$ cat config.mk
export PLATFORM = asap7
export DESIGN_NAME = mc_fetch_unit
export DESIGN_NICKNAME = d
export VERILOG_FILES = /design/src/rtl/mc_fetch_unit.sv
export SDC_FILE = /design/constraint.sdc
export NUM_CORES = 1
export LEC_CHECK = 0
export BUFFER_PORTS_ARGS = -buffer_cell BUFx2_ASAP7_75t_R
export CORE_ASPECT_RATIO = 1.5
export CORE_MARGIN = 1.5
export CORE_UTILIZATION = 54
export CORNER = TC
export CTS_BUF_LIST = BUFx4_ASAP7_75t_R BUFx8_ASAP7_75t_R
export CTS_CLUSTER_DIAMETER = 8
export DETAILED_ROUTE_END_ITERATION = 12
export PLACE_DENSITY = 0.94
export SETUP_SLACK_MARGIN = 50.0
export SYNTH_ARGS = -nofsm -noshare
export SYNTH_HDL_FRONTEND = slang
export SYNTH_SLANG_ARGS = --single-unit
$ cat constraint.sdc
# times in ps, capacitances in fF
create_clock -name clk -period 460 [get_ports clk]
set_input_delay 138 -clock clk [delete_from_list [all_inputs] [get_ports clk]]
set_output_delay 138 -clock clk [all_outputs]
set_load 1 [all_outputs]
$ cat src/rtl/mc_fetch_unit.sv
// mc_fetch_unit: multi-cycle instruction-fetch sequencer.
// Owns the program counter, issues imem reads over a req/ack handshake and
// latches the returned word into the instruction register.
// Optional feature macro: MC_FETCH_TIMEOUT_EN. When it is defined, a fetch
// left without imem_ack for TIMEOUT cycles is aborted. The aborted fetch
// returns a NOP and sets the sticky fetch_err flag.
module mc_fetch_unit #(
    parameter logic [31:0] RESET_PC = 32'h0000_0000,
    parameter int unsigned TIMEOUT  = 16
) (
    input  logic        clk,
    input  logic        rst_n,
    input  logic        fetch_en,
    input  logic        redirect_valid,
    input  logic [31:0] redirect_pc,
    output logic        imem_req,
    output logic [31:0] imem_addr,
    input  logic        imem_ack,
    input  logic [31:0] imem_rdata,
    output logic [31:0] pc,
    output logic [31:0] pc_plus4,
    output logic [31:0] ir,
    output logic        ir_valid,
    output logic [25:0] jaddr,
    output logic        busy,
    output logic        fetch_err
);

    typedef enum logic {
        S_IDLE,
        S_WAIT
    } state_e;

    state_e      state_q, state_d;
    logic [31:0] pc_q, pc_d;
    logic [31:0] ir_q, ir_d;
    logic        req_q, req_d;
    logic [31:0] addr_q, addr_d;
    logic        ir_valid_q, ir_valid_d;
    logic        pend_valid_q, pend_valid_d;
    logic [31:0] pend_pc_q, pend_pc_d;

    // Redirect targets are word-aligned by clearing the low bits. Misaligned
    // targets are not trapped.
    logic [31:0] redirect_aligned;
    logic [31:0] pc_inc;
    logic        fetch_done;
    logic        abort;

    assign redirect_aligned = redirect_pc & ~32'h0000_0003;
    assign pc_inc           = pc_q + 32'd4;

`ifdef MC_FETCH_TIMEOUT_EN
    localparam int unsigned CNT_W = (TIMEOUT > 1) ? $clog2(TIMEOUT) : 1;

    logic [CNT_W-1:0] cnt_q, cnt_d;
    logic             fetch_err_q, fetch_err_d;

    // The counter restarts on every fetch. Reaching TIMEOUT-1 on an edge
    // without an ack means TIMEOUT WAIT edges have passed with no response.
    always_comb begin
        cnt_d       = cnt_q;
        fetch_err_d = fetch_err_q | abort;
        abort       = 1'b0;
        if (state_q == S_IDLE) begin
            cnt_d = '0;
        end else begin
            cnt_d = cnt_q + CNT_W'(1);
            abort = !imem_ack && (cnt_q == CNT_W'(TIMEOUT - 1));
        end
    end

    // Timeout counter and sticky error flag.
    always_ff @(posedge clk or negedge rst_n) begin
        if (!rst_n) begin
            cnt_q       <= '0;
            fetch_err_q <= 1'b0;
        end else begin
            cnt_q       <= cnt_d;
            fetch_err_q <= fetch_err_d;
        end
    end

    assign fetch_err = fetch_err_q;
`else
    assign abort     = 1'b0;
    assign fetch_err = 1'b0;
`endif

    // Next-state logic for the IDLE/WAIT sequencer and its datapath registers.
    always_comb begin
        // NOTE: every signal gets a default first so that no path leaves it
        // unassigned, which would infer a latch.
        state_d      = state_q;
        pc_d         = pc_q;
        ir_d         = ir_q;
        req_d        = req_q;
        addr_d       = addr_q;
        ir_valid_d   = 1'b0;
        pend_valid_d = pend_valid_q;
        pend_pc_d    = pend_pc_q;
        fetch_done   = 1'b0;

        case (state_q)
            S_IDLE: begin
                // A redirect takes priority. A simultaneous fetch_en is
                // dropped and the control FSM has to issue it again.
                if (redirect_valid) begin
                    pc_d = redirect_aligned;
                end else if (fetch_en) begin
                    req_d   = 1'b1;
                    addr_d  = pc_q;
                    state_d = S_WAIT;
                end
            end
            S_WAIT: begin
                fetch_done = imem_ack || abort;
                if (redirect_valid) begin
                    pend_valid_d = 1'b1;
                    pend_pc_d    = redirect_aligned;
                end
                if (fetch_done) begin
                    ir_d         = abort ? 32'h0000_0000 : imem_rdata;
                    ir_valid_d   = 1'b1;
                    req_d        = 1'b0;
                    state_d      = S_IDLE;
                    pend_valid_d = 1'b0;
                    // A redirect arriving with the ack is the newest one, so
                    // it wins over an older pending target.
                    if (redirect_valid) begin
                        pc_d = redirect_aligned;
                    end else if (pend_valid_q) begin
                        pc_d = pend_pc_q;
                    end else begin
                        pc_d = pc_inc;
                    end
                end
            end
            default: begin
                state_d = S_IDLE;
            end
        endcase
    end

    // State and datapath registers. An asynchronous reset drops imem_req
    // immediately, without waiting for a clock edge.
    always_ff @(posedge clk or negedge rst_n) begin
        if (!rst_n) begin
            state_q      <= S_IDLE;
            pc_q         <= RESET_PC;
            ir_q         <= 32'h0000_0000;
            req_q        <= 1'b0;
            addr_q       <= 32'h0000_0000;
            ir_valid_q   <= 1'b0;
            pend_valid_q <= 1'b0;
            pend_pc_q    <= 32'h0000_0000;
        end else begin
            // NOTE: use non-blocking assignments for all sequential state so
            // that every register samples its pre-edge value.
            state_q      <= state_d;
            pc_q         <= pc_d;
            ir_q         <= ir_d;
            req_q        <= req_d;
            addr_q       <= addr_d;
            ir_valid_q   <= ir_valid_d;
            pend_valid_q <= pend_valid_d;
            pend_pc_q    <= pend_pc_d;
        end
    end

    assign imem_req  = req_q;
    assign imem_addr = addr_q;
    assign pc        = pc_q;
    assign pc_plus4  = pc_inc;
    assign ir        = ir_q;
    assign ir_valid  = ir_valid_q;
    assign jaddr     = ir_q[25:0];
    assign busy      = (state_q == S_WAIT);

endmodule

Yosys cells after proc, flatten, opt, wreduce, memory -nomap -nowiden
Cells that the tools add are included.
Widths: inputs -> output; s select.
{"block": "op_classes", "add_sub_neg": 1, "n_mul": 0, "div": 0, "n_lt_le_gt_ge": 0, "n_eq_ne": 4, "shifts": 0, "n_mux": 17, "bitwise": 2, "reduce_logical": 7}
{"cell": "$mux 32", "n": 4}
{"cell": "$pmux 32 s2", "n": 1}
{"cell": "$add 32x3->32 const B", "n": 1}
{"cell": "$mux 1", "n": 10}
{"cell": "$ne 2x2->1 const B", "n": 4}
{"cell": "$reduce_and 2->1", "n": 4}
{"cell": "$reduce_and 3->1", "n": 2}
{"cell": "$pmux 1 s2", "n": 2}
{"cell": "$not 1->1", "n": 2}
{"cell": "$reduce_bool 2->1", "n": 1}
{"block": "word_totals", "regBits": 130, "latch_bits": 0, "mem_bits_rw": 0, "mem_bits_ro": 0, "in_bits": 69, "output_inout_bits": 158, "word_cells": 39, "memories": 0}

Depth between registers and ports, before layout
Gate-level depths: netlist (run 1).
{"block": "depth", "depth_word": 5, "ltp_mapped": 9, "mapped_depth_nobuf": 7}

Worst setup path after synthesis (run 1)
Ideal clock, no wire load.
{"block": "synth_timing", "kind": "register to output", "startpoint": "register pc_q[2], in the netlist pc[2]", "endpoint": "output pc_plus4[26]", "t_arrival_ps": 315.2, "required_ps": 322.0, "setup_slack_ps": 6.8, "path_stages_with_launch": 7, "n_path_buf": 1, "cell_sequence": "DFFASRHQNx1 -> OR4x1 -> OR3x1 -> BUFx6f -> OR3x1 -> OR4x1 -> XNOR2x2"}
{"block": "synth_via", "elab_chain_len": 1}
{"element": "start: declaration", "line": "35", "rtl": "logic [31:0] pc_q, pc_d;"}
{"element": "start signal: assignment", "line": "161", "rtl": "pc_q <= pc_d;"}
{"element": "$add 32x3->32", "line": "51", "rtl": "assign pc_inc = pc_q + 32'd4;"}
{"element": "end: declaration", "line": "21", "rtl": "output logic [31:0] pc_plus4,"}
Every way passes these cells.

Worst setup path in the final report (run 1)
{"block": "layout_timing", "startpoint": "register pc_q[4], in the netlist pc[4]", "endpoint": "output pc_plus4[26]"}
The elaborated chain is that of the path after synthesis.

==> metrics.txt, run 1 <==
Max FO, Critical Path=7; fin nets=1123; Fin. Hold Viols=0; CTS buffer count=17; failing checks=setup timing; Inserted Diodes=0; Mapped Cells=around 700; sequential share of the synthesized area=49.2%; relative slew slack=a little over two fifths; WP data arrival=372 ps; total die area=271 um^2; kind of critical path=reg -> out; worst reg2reg startpoint=busy$_DFF_PN0_; Ys Warns=1; Reg2Reg Depth=7; cell row count=60; RePlAce Congestion=approximately 0.57; CTS Buffer Depth=2; Netlist cell types=30; CTS root buf=BUFx4; Power Density=9560 mW/mm^2; unrepaired setup endpoints after global routing=yes; drt drc=0; post-route insts no fill=1187; initial cell density of the core=between 50 and 60%; GRT Util Overall=10.5%; grt total ovfl=0; crit path launch type=flip-flop; outcome=finished with violations; first-pass GRT wire length=around 3700 um; HP Class=reg -> reg; first-pass iteration count of the detailed router=4; clk_skew=roughly 5.2 ps; WL final=2400 um; Max Cap Viol=0; setup slack, reg-to-reg=101 ps; layout cell share with drive strength beyond 1=between 30 and 40%; synthesis-stage register bit count=126; Ports=227; Req. time, crit path=roughly 320 ps; Port Buffers=217; Final WS setup=-49.8 ps; Syn Std Cell Area=between 90 and 100 um^2; area added between synthesis and finish=30.9%; Setup WS pre-CTS=10.1 ps; # hold bufs at CTS=0; clk sink count=126; vias per cell=6.63; VDD IR-drop max=4850 uV; Final Core Density=71.9%; Crit. End Element=output port; Clk Latency, worst-skew pair=77 ps; Routed Antenna Nets=0; H-tree depth=4; core area=between 150 and 200 um^2; placed insts=around 1.1k; initial DRC count=273; die height=19.4 um; via count=7866; min Tclk post-route=between 500 and 600 ps; Setup Viol. Count Final=22; Die X=13.9 um; Critical Path Start=pc[4]$_DFFE_PN0P_; Fmax=1960 MHz; syn_area_per_cell=0.138 um^2; final worst-path cycle share=111%; Wirelength per Cell=about 2.0 um; worst-margin pin slew=183 ps; Leak=roughly 87 nW; CTS tree=done; Slew Limit Fails=0; Design Power=1.22 mW; crit path to=pc_plus4[26]; detailed placer's ending HPWL=between 1500 and 2000 um; vias in the first global route=around 7k; Clock Pin Slew Worst Setup and Hold Paths=18 ps; reg2reg end=pc[27]$_DFFE_PN0P_; maximum number of pins on one net before global-route repair=59
## final cells by class
class                   count  area, um^2
fillers                   817        49.6
clock buffers              19        3.25
clock inverters            13        1.09
flip-flops and latches    126        47.8
multi-input cells         386        38.8
repair buffers            277        22.0
inverters                 113        4.97
tie cells                 133        5.82
well taps                 120        3.50
## how the worst min path moves through the flow
| stage | end | cells after the start | startpoint | slack (ps) |
|---|---|---|---|---|
| final | ir[27]$_DFFE_PN0P_ | 2 | ir[27]$_DFFE_PN0P_ | 70 |
| after global routing | ir[27]$_DFFE_PN0P_ | 2 | ir[27]$_DFFE_PN0P_ | 73 |
| after CTS | pc[29]$_DFFE_PN0P_ | 1 | pc[29]$_DFFE_PN0P_ | 70 |
| after detailed placement | ir[26]$_DFFE_PN0P_ | 2 | ir[26]$_DFFE_PN0P_ | 70 |
| after global placement | ir[30]$_DFFE_PN0P_ | 2 | ir[30]$_DFFE_PN0P_ | 70 |
| after floorplan | pc[26]$_DFFE_PN0P_ | 1 | pc[26]$_DFFE_PN0P_ | 67 |
## cell families (layout without fill, tap and decap cells)
logic type | Yosys count | count (layout) | share of synthesized area, %
AO/OA/AOI/OAI | 191 | 191 | 20.6
XOR/XNOR | 18 | 18 | 2.97
buffers and inverters | 189 | 422 | 10.9
flip-flops | 126 | 126 | 49.2
other | 2 | 133 | 0.0901
AND/OR/NAND/NOR | 177 | 177 | 16.2
## cells in the mapped netlist, drive strengths merged
library cell	n	area share [%]
DFFASRHQN	126	49
INV	113	5.1
AO21	89	8.0
BUF	76	5.8
OA21	52	5.5
NAND2	49	4.4
NOR2	42	3.8
AND3	37	3.3
AO221	20	3.0
OR3	20	1.8
XNOR2	17	2.8
AND2	12	1.1
OA211	10	1.2
OR4	10	1.1
OAI21	7	0.84
AOI22	6	0.90
OR2	5	0.45
AOI221	2	0.42
OA22	2	0.30
AO222	1	0.18
AOI211	1	0.18
AOI21	1	0.12
NOR3	1	0.17
OR5	1	0.12
TIEHI	1	0.045
TIELO	1	0.045
XOR2	1	0.17
## critical path: stages, from the launching register on
cell	delay (ps)
DFFASRHQNx1	62
OR4x1	45
OR3x2	49
OR3x1	38
OR4x1	48
XNOR2x2	33
BUFx3	17
## per-layer routing
layer | global-route usage, % | part of all wire (%) | vias to the layer above | routed length [um]
M1 | - | - | 2836 | -
M2 | 21.0 | 31 | 4198 | 738
M3 | 21.3 | 49 | 675 | 1190
M4 | 4.35 | 13 | 157 | 307
M5 | 4.92 | 7.1 | 0 | 170
M6 | 0 | 0 | 0 | 0
M7 | 0 | 0 | - | 0
## flip-flops by register name, summed over array words and instances (netlist names)
name          cells
ir_valid          1
pc               30
imem_addr        30
pend_pc_q        30
ir               32
imem_req          1
pend_valid_q      1
busy              1
## where the power goes
part / leakage (nW) / switching, mW / internal (mW)
clock network: 5.67 / 0.136 / 0.148
registers: 22.2 / 0.0462 / 0.399
logic: 59.1 / 0.232 / 0.254
## what timing repair did
action                                  4_1_cts  5_1_grt
setup buffers                                17        6
pin swaps                                    19       15
gates resized for setup                      25        6
endpoints found under the setup margin       26       28
hold endpoints to repair                      0        0
## layout by cell type, fill, tap and decap left out, types with 7 or more instances in the layout
cell         count
OA211x2         10
OR3x1           19
AO21x1          89
BUFx2          197
OA21x2          52
BUFx3           70
OAI21x1          7
AND2x2          10
TIEHIx1        126
OR4x1           10
NAND2x1         49
NOR2x1          42
AND3x1          37
BUFx8           18
DFFASRHQNx1    126
XNOR2x2         17
INVx1          111
TIELOx1          7
BUFx6f           8
AO221x1         20
## metrics by stage
step	hold slack [ps]	instance area (um^2)	TNS, ps
4_1_cts	69.8	126	-531
5_1_grt	72.5	127	-787
3_3_place_gp	69.8	120	0
2_1_floorplan	66.5	103	0
6_report	69.9	127	-615
3_5_place_dp	70.2	120	0
No activity file was read; power rests on OpenSTA's default activity.
==> run 2: changes to the inputs <==
==> constraint.sdc (replaced) <==
# times in ps, capacitances in fF
create_clock -name clk -period 500 [get_ports clk]
set_input_delay 150 -clock clk [delete_from_list [all_inputs] [get_ports clk]]
set_output_delay 150 -clock clk [all_outputs]
set_load 1 [all_outputs]
==> run 2 against run 1 <==
  * The flow still finishes with violations (setup timing)
  * Total power decreased by 7.8%
  * Sequential power shrank 8.1%
  * Critical endpoint unchanged
  * Clock skew shrank 0.13 ps
  * Flip-flop and latch count is the same
  * Non-clock buffer count fell by 2
  * Combinational power is 8.2% lower
  * First-iteration DRC count fell by 27%
  * Register-to-register slack better by 43 ps
  * Worst setup slack improved by 23 ps
  * Global-route usage down 0.17 points
==> metrics.txt, run 2 (synthesized netlist as in run 1, its figures left out) <==
Worst Hold Path Cells=2 (unchanged); VDD IR-drop max=4660 uV (-4.0%); vias per cell=6.52 (-1.6%); CTS root buf=BUFx4; DP Area=119 um^2 (-0.58%); total die area=271 um^2 (unchanged); detailed placer's ending HPWL=1810 um (-1.9%); grt total ovfl=0 (unchanged); via count=7725 (-1.8%); maximum number of pins on one net before global-route repair=73 (+24%); Req. time, crit path=350 ps (+28 ps); drt drc=0 (unchanged); worst-margin pin slew=135 ps (-48.6 ps); Leak=87.1 nW (+0.11%); vias in the first global route=7109 (-0.50%); Power Density=8820 mW/mm^2 (-7.7%); initial DRC count=200 (-27%); M3 Wirelength=1160 um (-2.1%); Max FO, Critical Path=6 (-1); Ports=227 (unchanged); Cell Chain, Critical Path=OR4x1 > OR3x2 > OR3x1 > OR4x1 > XNOR2x2 > BUFx3; Clock Pin Slew Worst Setup and Hold Paths=17 ps (about the same); HP Start=imem_req$_DFFE_PN0P_; unrepaired setup endpoints after global routing=yes; layout cell share with drive strength beyond 1=38.8% (+0.17 points); outcome=finished with violations; GRT Util Overall=10.3% (-0.17 points); clk_skew=5.12 ps (-0.128 ps); Fin. Hold Viols=0 (unchanged); Setup Viol. Count Final=14 (-36%); initial cell density of the core=55.0% (unchanged); kind of critical path=reg -> out; cell row count=60 (unchanged); post-route cell area=127 um^2 (about the same); number of flip-flops under the largest register name=32 (unchanged); Slew Limit Fails=0 (unchanged); HP Class=reg -> reg; Wirelength per Cell=2.01 um (-0.54%); Routed Antenna Nets=0 (unchanged); WP data arrival=376 ps (+5 ps); Hold EP=imem_req$_DFFE_PN0P_; min Tclk post-route=526 ps; H-tree depth=4 (unchanged); critical path's most frequent cell=OR4x1; Fmax=1900 MHz; commonest non-fill, non-tap cell in the layout=BUFx2; fin nets=1121 (-0.18%); Design Power=1.12 mW (-7.8%); clk sink count=126 (unchanged); CTS tree=done; multi-input logic area=38.8 um^2 (about the same); CTS Buffer Depth=2 (unchanged); first-pass iteration count of the detailed router=4 (unchanged); DR WL M4=331 um (+7.8%); reg2reg end=pc[14]$_DFFE_PN0P_; core area=177 um^2 (unchanged); placed insts=1124 (-0.71%); CP peak stage delay=62 ps (about the same); M2 wire length=698 um (-5.4%); Final Core Density=71.9% (about the same); WL final=2390 um (-0.71%); crit path launch type=flip-flop; setup slack, reg-to-reg=144 ps (+43 ps); filler cell count=807 (-1.2%); RePlAce Congestion=0.573 (+1.1%); relative slew slack=57.9% (+15 points); worst reg2reg startpoint=busy$_DFF_PN0_; Inserted Diodes=0 (unchanged); Slowest-stage cell, CP=DFFASRHQNx1; Die X=13.9 um (unchanged); first-pass GRT wire length=3640 um (-1.7%); area occupied by registers=47.8 um^2 (unchanged); area added between synthesis and finish=30.8% (about the same); Final WS setup=-26.5 ps (+23.3 ps); CTS buffer count=17 (unchanged); final worst-path cycle share=105%; most frequent cells in the layout=197 x BUFx2, 126 x DFFASRHQNx1, 126 x TIEHIx1; Port Buffers=217 (unchanged); die height=19.4 um (unchanged); failing checks=setup timing; Crit. End Element=output port; Reg2Reg Depth=6 (-1); post-route insts no fill=1185 (-0.17%); Clk Latency, worst-skew pair=77 ps (about the same); Max Cap Viol=0 (unchanged)
==> run 2: metrics by stage <==
step / setup slack, ps / TNS (ps) / hold WS (ps)
after CTS: -26.1 / -165 / 70.2
after floorplan: 36.1 / 0 / 66.5
after global placement: 18.0 / 0 / 69.1
final: -26.5 / -198 / 69.6
after global routing: -36.3 / -357 / 71.8
after detailed placement: 14.0 / 0 / 70.0
==> run 2: worst max-delay path: cells and delay by family (launching register included) <==
family / cells / cell delay (ps)
XOR/XNOR: 1 / 33
buffers and inverters: 1 / 18
AND/OR/NAND/NOR: 4 / 183
flip-flops: 1 / 62
==> run 2: area by class of cell <==
class / instances / share of cell area, %
clock buffers: 20 / 2.64
inverters: 113 / 3.91
repair buffers: 275 / 17.1
clock inverters: 12 / 0.838
tie cells: 133 / 4.58
flip-flops and latches: 126 / 37.6
well taps: 120 / 2.75
multi-input cells: 386 / 30.5
==> run 2: worst max path at each step <==
stage | end | startpoint
global placement | pc_plus4[31] | pc[9]$_DFFE_PN0P_
floorplan | pc_plus4[26] | pc[2]$_DFFE_PN0P_
CTS | pc_plus4[29] | pc[5]$_DFFE_PN0P_
global route | pc_plus4[25] | pc[3]$_DFFE_PN0P_
finish | pc_plus4[26] | pc[3]$_DFFE_PN0P_
detailed placement | pc_plus4[31] | pc[9]$_DFFE_PN0P_
==> run 2: repair_timing <==
| action | in CTS | in global routing |
|---|---|---|
| hold buffers | 0 | 0 |
| resized for setup | 20 | 11 |
| setup buffers | 19 | 10 |
| endpoints found under the setup margin | 25 | 26 |
| pin swaps | 21 | 16 |
==> run 2: report_power, final <==
part           leakage (nW)  internal, mW  switching [mW]
clock                  5.79         0.140           0.126
combinational          59.1         0.232           0.214
sequential             22.2         0.367          0.0427
==> run 2: metal layers <==
metal / share of wire, % / track usage (%) / vias to the layer above
M1: - / - / 2832
M2: 29 / 19.9 / 4028
M3: 49 / 20.7 / 699
M4: 14 / 4.73 / 164
M5: 8.1 / 5.57 / 2
M6: 0 / 0 / 0
M7: 0 / 0 / -
==> run 3: changes to the inputs <==
--- a/config.mk
+++ b/config.mk
@@ -14,7 +14,9 @@
 export CTS_CLUSTER_DIAMETER = 8
 export DETAILED_ROUTE_END_ITERATION = 12
 export PLACE_DENSITY = 0.94
+export REMOVE_ABC_BUFFERS = 1
 export SETUP_SLACK_MARGIN = 50.0
+export SKIP_CTS_REPAIR_TIMING = 1
 export SYNTH_ARGS = -nofsm -noshare
 export SYNTH_HDL_FRONTEND = slang
 export SYNTH_SLANG_ARGS = --single-unit
==> run 3 against run 2 <==
  * The run still ends with setup timing unresolved
  * Sequential share of layout area grew 0.22 points
  * Flip-flop and latch count is the same
  * Register-to-register slack lost 13 ps
  * Clock power shrank 2%
  * Via count grew 0.85%
  * Combinational power shrank 4%
  * Cell count shrank 0.42%
  * Clock skew is essentially flat
  * Global-route usage grew 0.095 points
  * Worst setup slack lost 13 ps
==> metrics.txt, run 3 (synthesized netlist as in run 1, its figures left out) <==
Switching Share=33.6% (-0.44 points); clk_skew=5.07 ps (-0.0492 ps); most frequent cells in the layout=198 x BUFx2, 126 x DFFASRHQNx1, 126 x TIEHIx1; Design Power=1.11 mW (-1.1%); family with the most delay on the worst path=simple AND/OR/NAND/NOR gates; Final WS setup=-39.7 ps (-13.2 ps); die height=19.4 um (unchanged); Clk Latency, worst-skew pair=77 ps (about the same); worst reg2reg startpoint=pc[12]$_DFFE_PN0P_; power share of the clock group=23.6% (about the same); Max Cap Viol=0 (unchanged); DR WL M4=368 um (+11%); kind of critical path=reg -> out; commonest non-fill, non-tap cell in the layout=BUFx2; Hold EP=ir[27]$_DFFE_PN0P_; CTS tree=done; detailed placer's ending HPWL=1810 um (about the same); Fmax=1850 MHz (-2.4%); filler cell count=813 (+0.74%); DP Area=119 um^2 (-0.17%); initial cell density of the core=55.0% (unchanged); Slew Limit Fails=0 (unchanged); Internal=0.736 mW (-0.40%); vias in the first global route=7055 (-0.76%); drt drc=0 (unchanged); final worst-path cycle share=108% (+2.6 points); maximum number of pins on one net before global-route repair=57 (-22%); HP Start=ir[27]$_DFFE_PN0P_; post-route cell area=126 um^2 (-0.57%); first-pass GRT wire length=3690 um (+1.3%); area added between synthesis and finish=30.1%; min Tclk post-route=540 ps (+13.2 ps); clk sink count=126 (unchanged); first-pass iteration count of the detailed router=4 (unchanged); Die X=13.9 um (unchanged); Power Density=8770 mW/mm^2 (-0.49%); CP peak stage delay=74 ps (+12 ps); CTS buffer count=17 (unchanged); sw power=0.373 mW (-2.3%); crit path launch type=flip-flop; cell row count=60 (unchanged); Cell Chain, Critical Path=OR4x1 > OR3x2 > OR3x1 > OR4x1 > XNOR2x2 > BUFx3; worst-margin pin slew=205 ps (+70.0 ps); Inserted Diodes=0 (unchanged); CTS root buf=BUFx4; initial DRC count=197 (-1.5%); Clock Pin Slew Worst Setup and Hold Paths=17 ps (about the same); core area=177 um^2 (unchanged); Crit. End Element=output port; unrepaired setup endpoints after global routing=yes; RePlAce Congestion=0.578 (+0.84%); M2 wire length=735 um (+5.3%); GRT Util Overall=10.4% (+0.095 points); WL final=2430 um (+1.6%); WP data arrival=390 ps (+13 ps); Wirelength per Cell=2.06 um (+2.1%); vias per cell=6.60 (+1.3%); Ports=227 (unchanged); total die area=271 um^2 (unchanged); HP Class=reg -> reg; H-tree depth=4 (unchanged); via count=7791 (+0.85%); Setup Viol. Count Final=17 (+3); WP buf/inv=1 (unchanged); CTS Buffer Depth=2 (unchanged); Routed Antenna Nets=0 (unchanged); layout cell share with drive strength beyond 1=38.4% (-0.38 points); Worst Hold Path Cells=2 (unchanged); number of flip-flops under the largest register name=32 (unchanged); Max FO, Critical Path=8 (+2); grt total ovfl=0 (unchanged); critical path's most frequent cell=OR4x1; Gate power share=38.8% (-1.0 points); relative slew slack=36.1% (-22 points); VDD IR-drop max=4610 uV (-0.94%); Fin. Hold Viols=0 (unchanged); Leak=86.0 nW (-1.2%); fin nets=1116 (-0.45%); setup slack, reg-to-reg=132 ps (-13 ps); Req. time, crit path=350 ps (about the same); Port Buffers=217 (unchanged); sequential share of power=37.7% (+1.2 points); Reg2Reg Depth=8 (+2); Slowest-stage cell, CP=DFFASRHQNx1; M3 Wirelength=1190 um (+2.1%); failing checks=setup timing; outcome=finished with violations; reg2reg end=pc[26]$_DFFE_PN0P_
[run 3: worst min-delay path: stages (launching register included)]
cell	delay (ps)
DFFASRHQNx1	53
INVx1	11
AO21x1	21
[run 3: how the worst max path moves through the flow]
stage / cells past startpoint / end / slack [ps] / start
finish: 6 / pc_plus4[26] / -40 / pc[12]$_DFFE_PN0P_
global route: 6 / pc_plus4[26] / -45 / pc[12]$_DFFE_PN0P_
CTS: 6 / pc_plus4[31] / -63 / pc[8]$_DFFE_PN0P_
detailed placement: 6 / pc_plus4[31] / 22 / pc[8]$_DFFE_PN0P_
global placement: 6 / pc_plus4[31] / 25 / pc[8]$_DFFE_PN0P_
floorplan: 7 / pc[30]$_DFFE_PN0P_ / 2 / busy$_DFF_PN0_
[run 3: power groups by stage]
stage	logic, mW	clock network, mW	registers (mW)
floorplan	0.241	0	0.426
global placement	0.409	0	0.422
detailed placement	0.414	0	0.424
CTS	0.416	0.263	0.419
global route	0.453	0.271	0.422
finish	0.430	0.261	0.417
[run 3: final cells by class]
type / instances / area (um^2) / area share [%]
multi-input cells: 386 / 38.7 / 30.7
clock inverters: 10 / 0.773 / 0.612
repair buffers: 270 / 21.2 / 16.8
flip-flops and latches: 126 / 47.8 / 37.8
inverters: 113 / 4.97 / 3.94
well taps: 120 / 3.50 / 2.77
tie cells: 133 / 5.82 / 4.61
clock buffers: 22 / 3.56 / 2.82
[run 3: per-stage QoR]
step / instances / hold WS [ps] / TNS [ps] / utilization [%] / worst slack (ps)
after floorplan: 758 / 66.5 / 0 / - / 2.45
after global placement: 1121 / 69.9 / 0 / 67.4 / 25.2
after detailed placement: 1121 / 70.2 / 0 / 67.4 / 22.0
after CTS: 1153 / 70.2 / -520 / 69.9 / -62.8
after global routing: 1180 / 72.3 / -457 / 71.5 / -45.5
final: 1180 / 70.6 / -331 / 71.5 / -39.7
[run 3: routing by layer]
| layer | up-vias | global-route usage, % | part of all wire [%] |
|---|---|---|---|
| M1 | 2822 | - | - |
| M2 | 4152 | 21.2 | 30 |
| M3 | 691 | 20.9 | 49 |
| M4 | 124 | 5.08 | 15 |
| M5 | 2 | 4.07 | 5.4 |
| M6 | 0 | 0 | 0.041 |
| M7 | - | 0 | 0 |
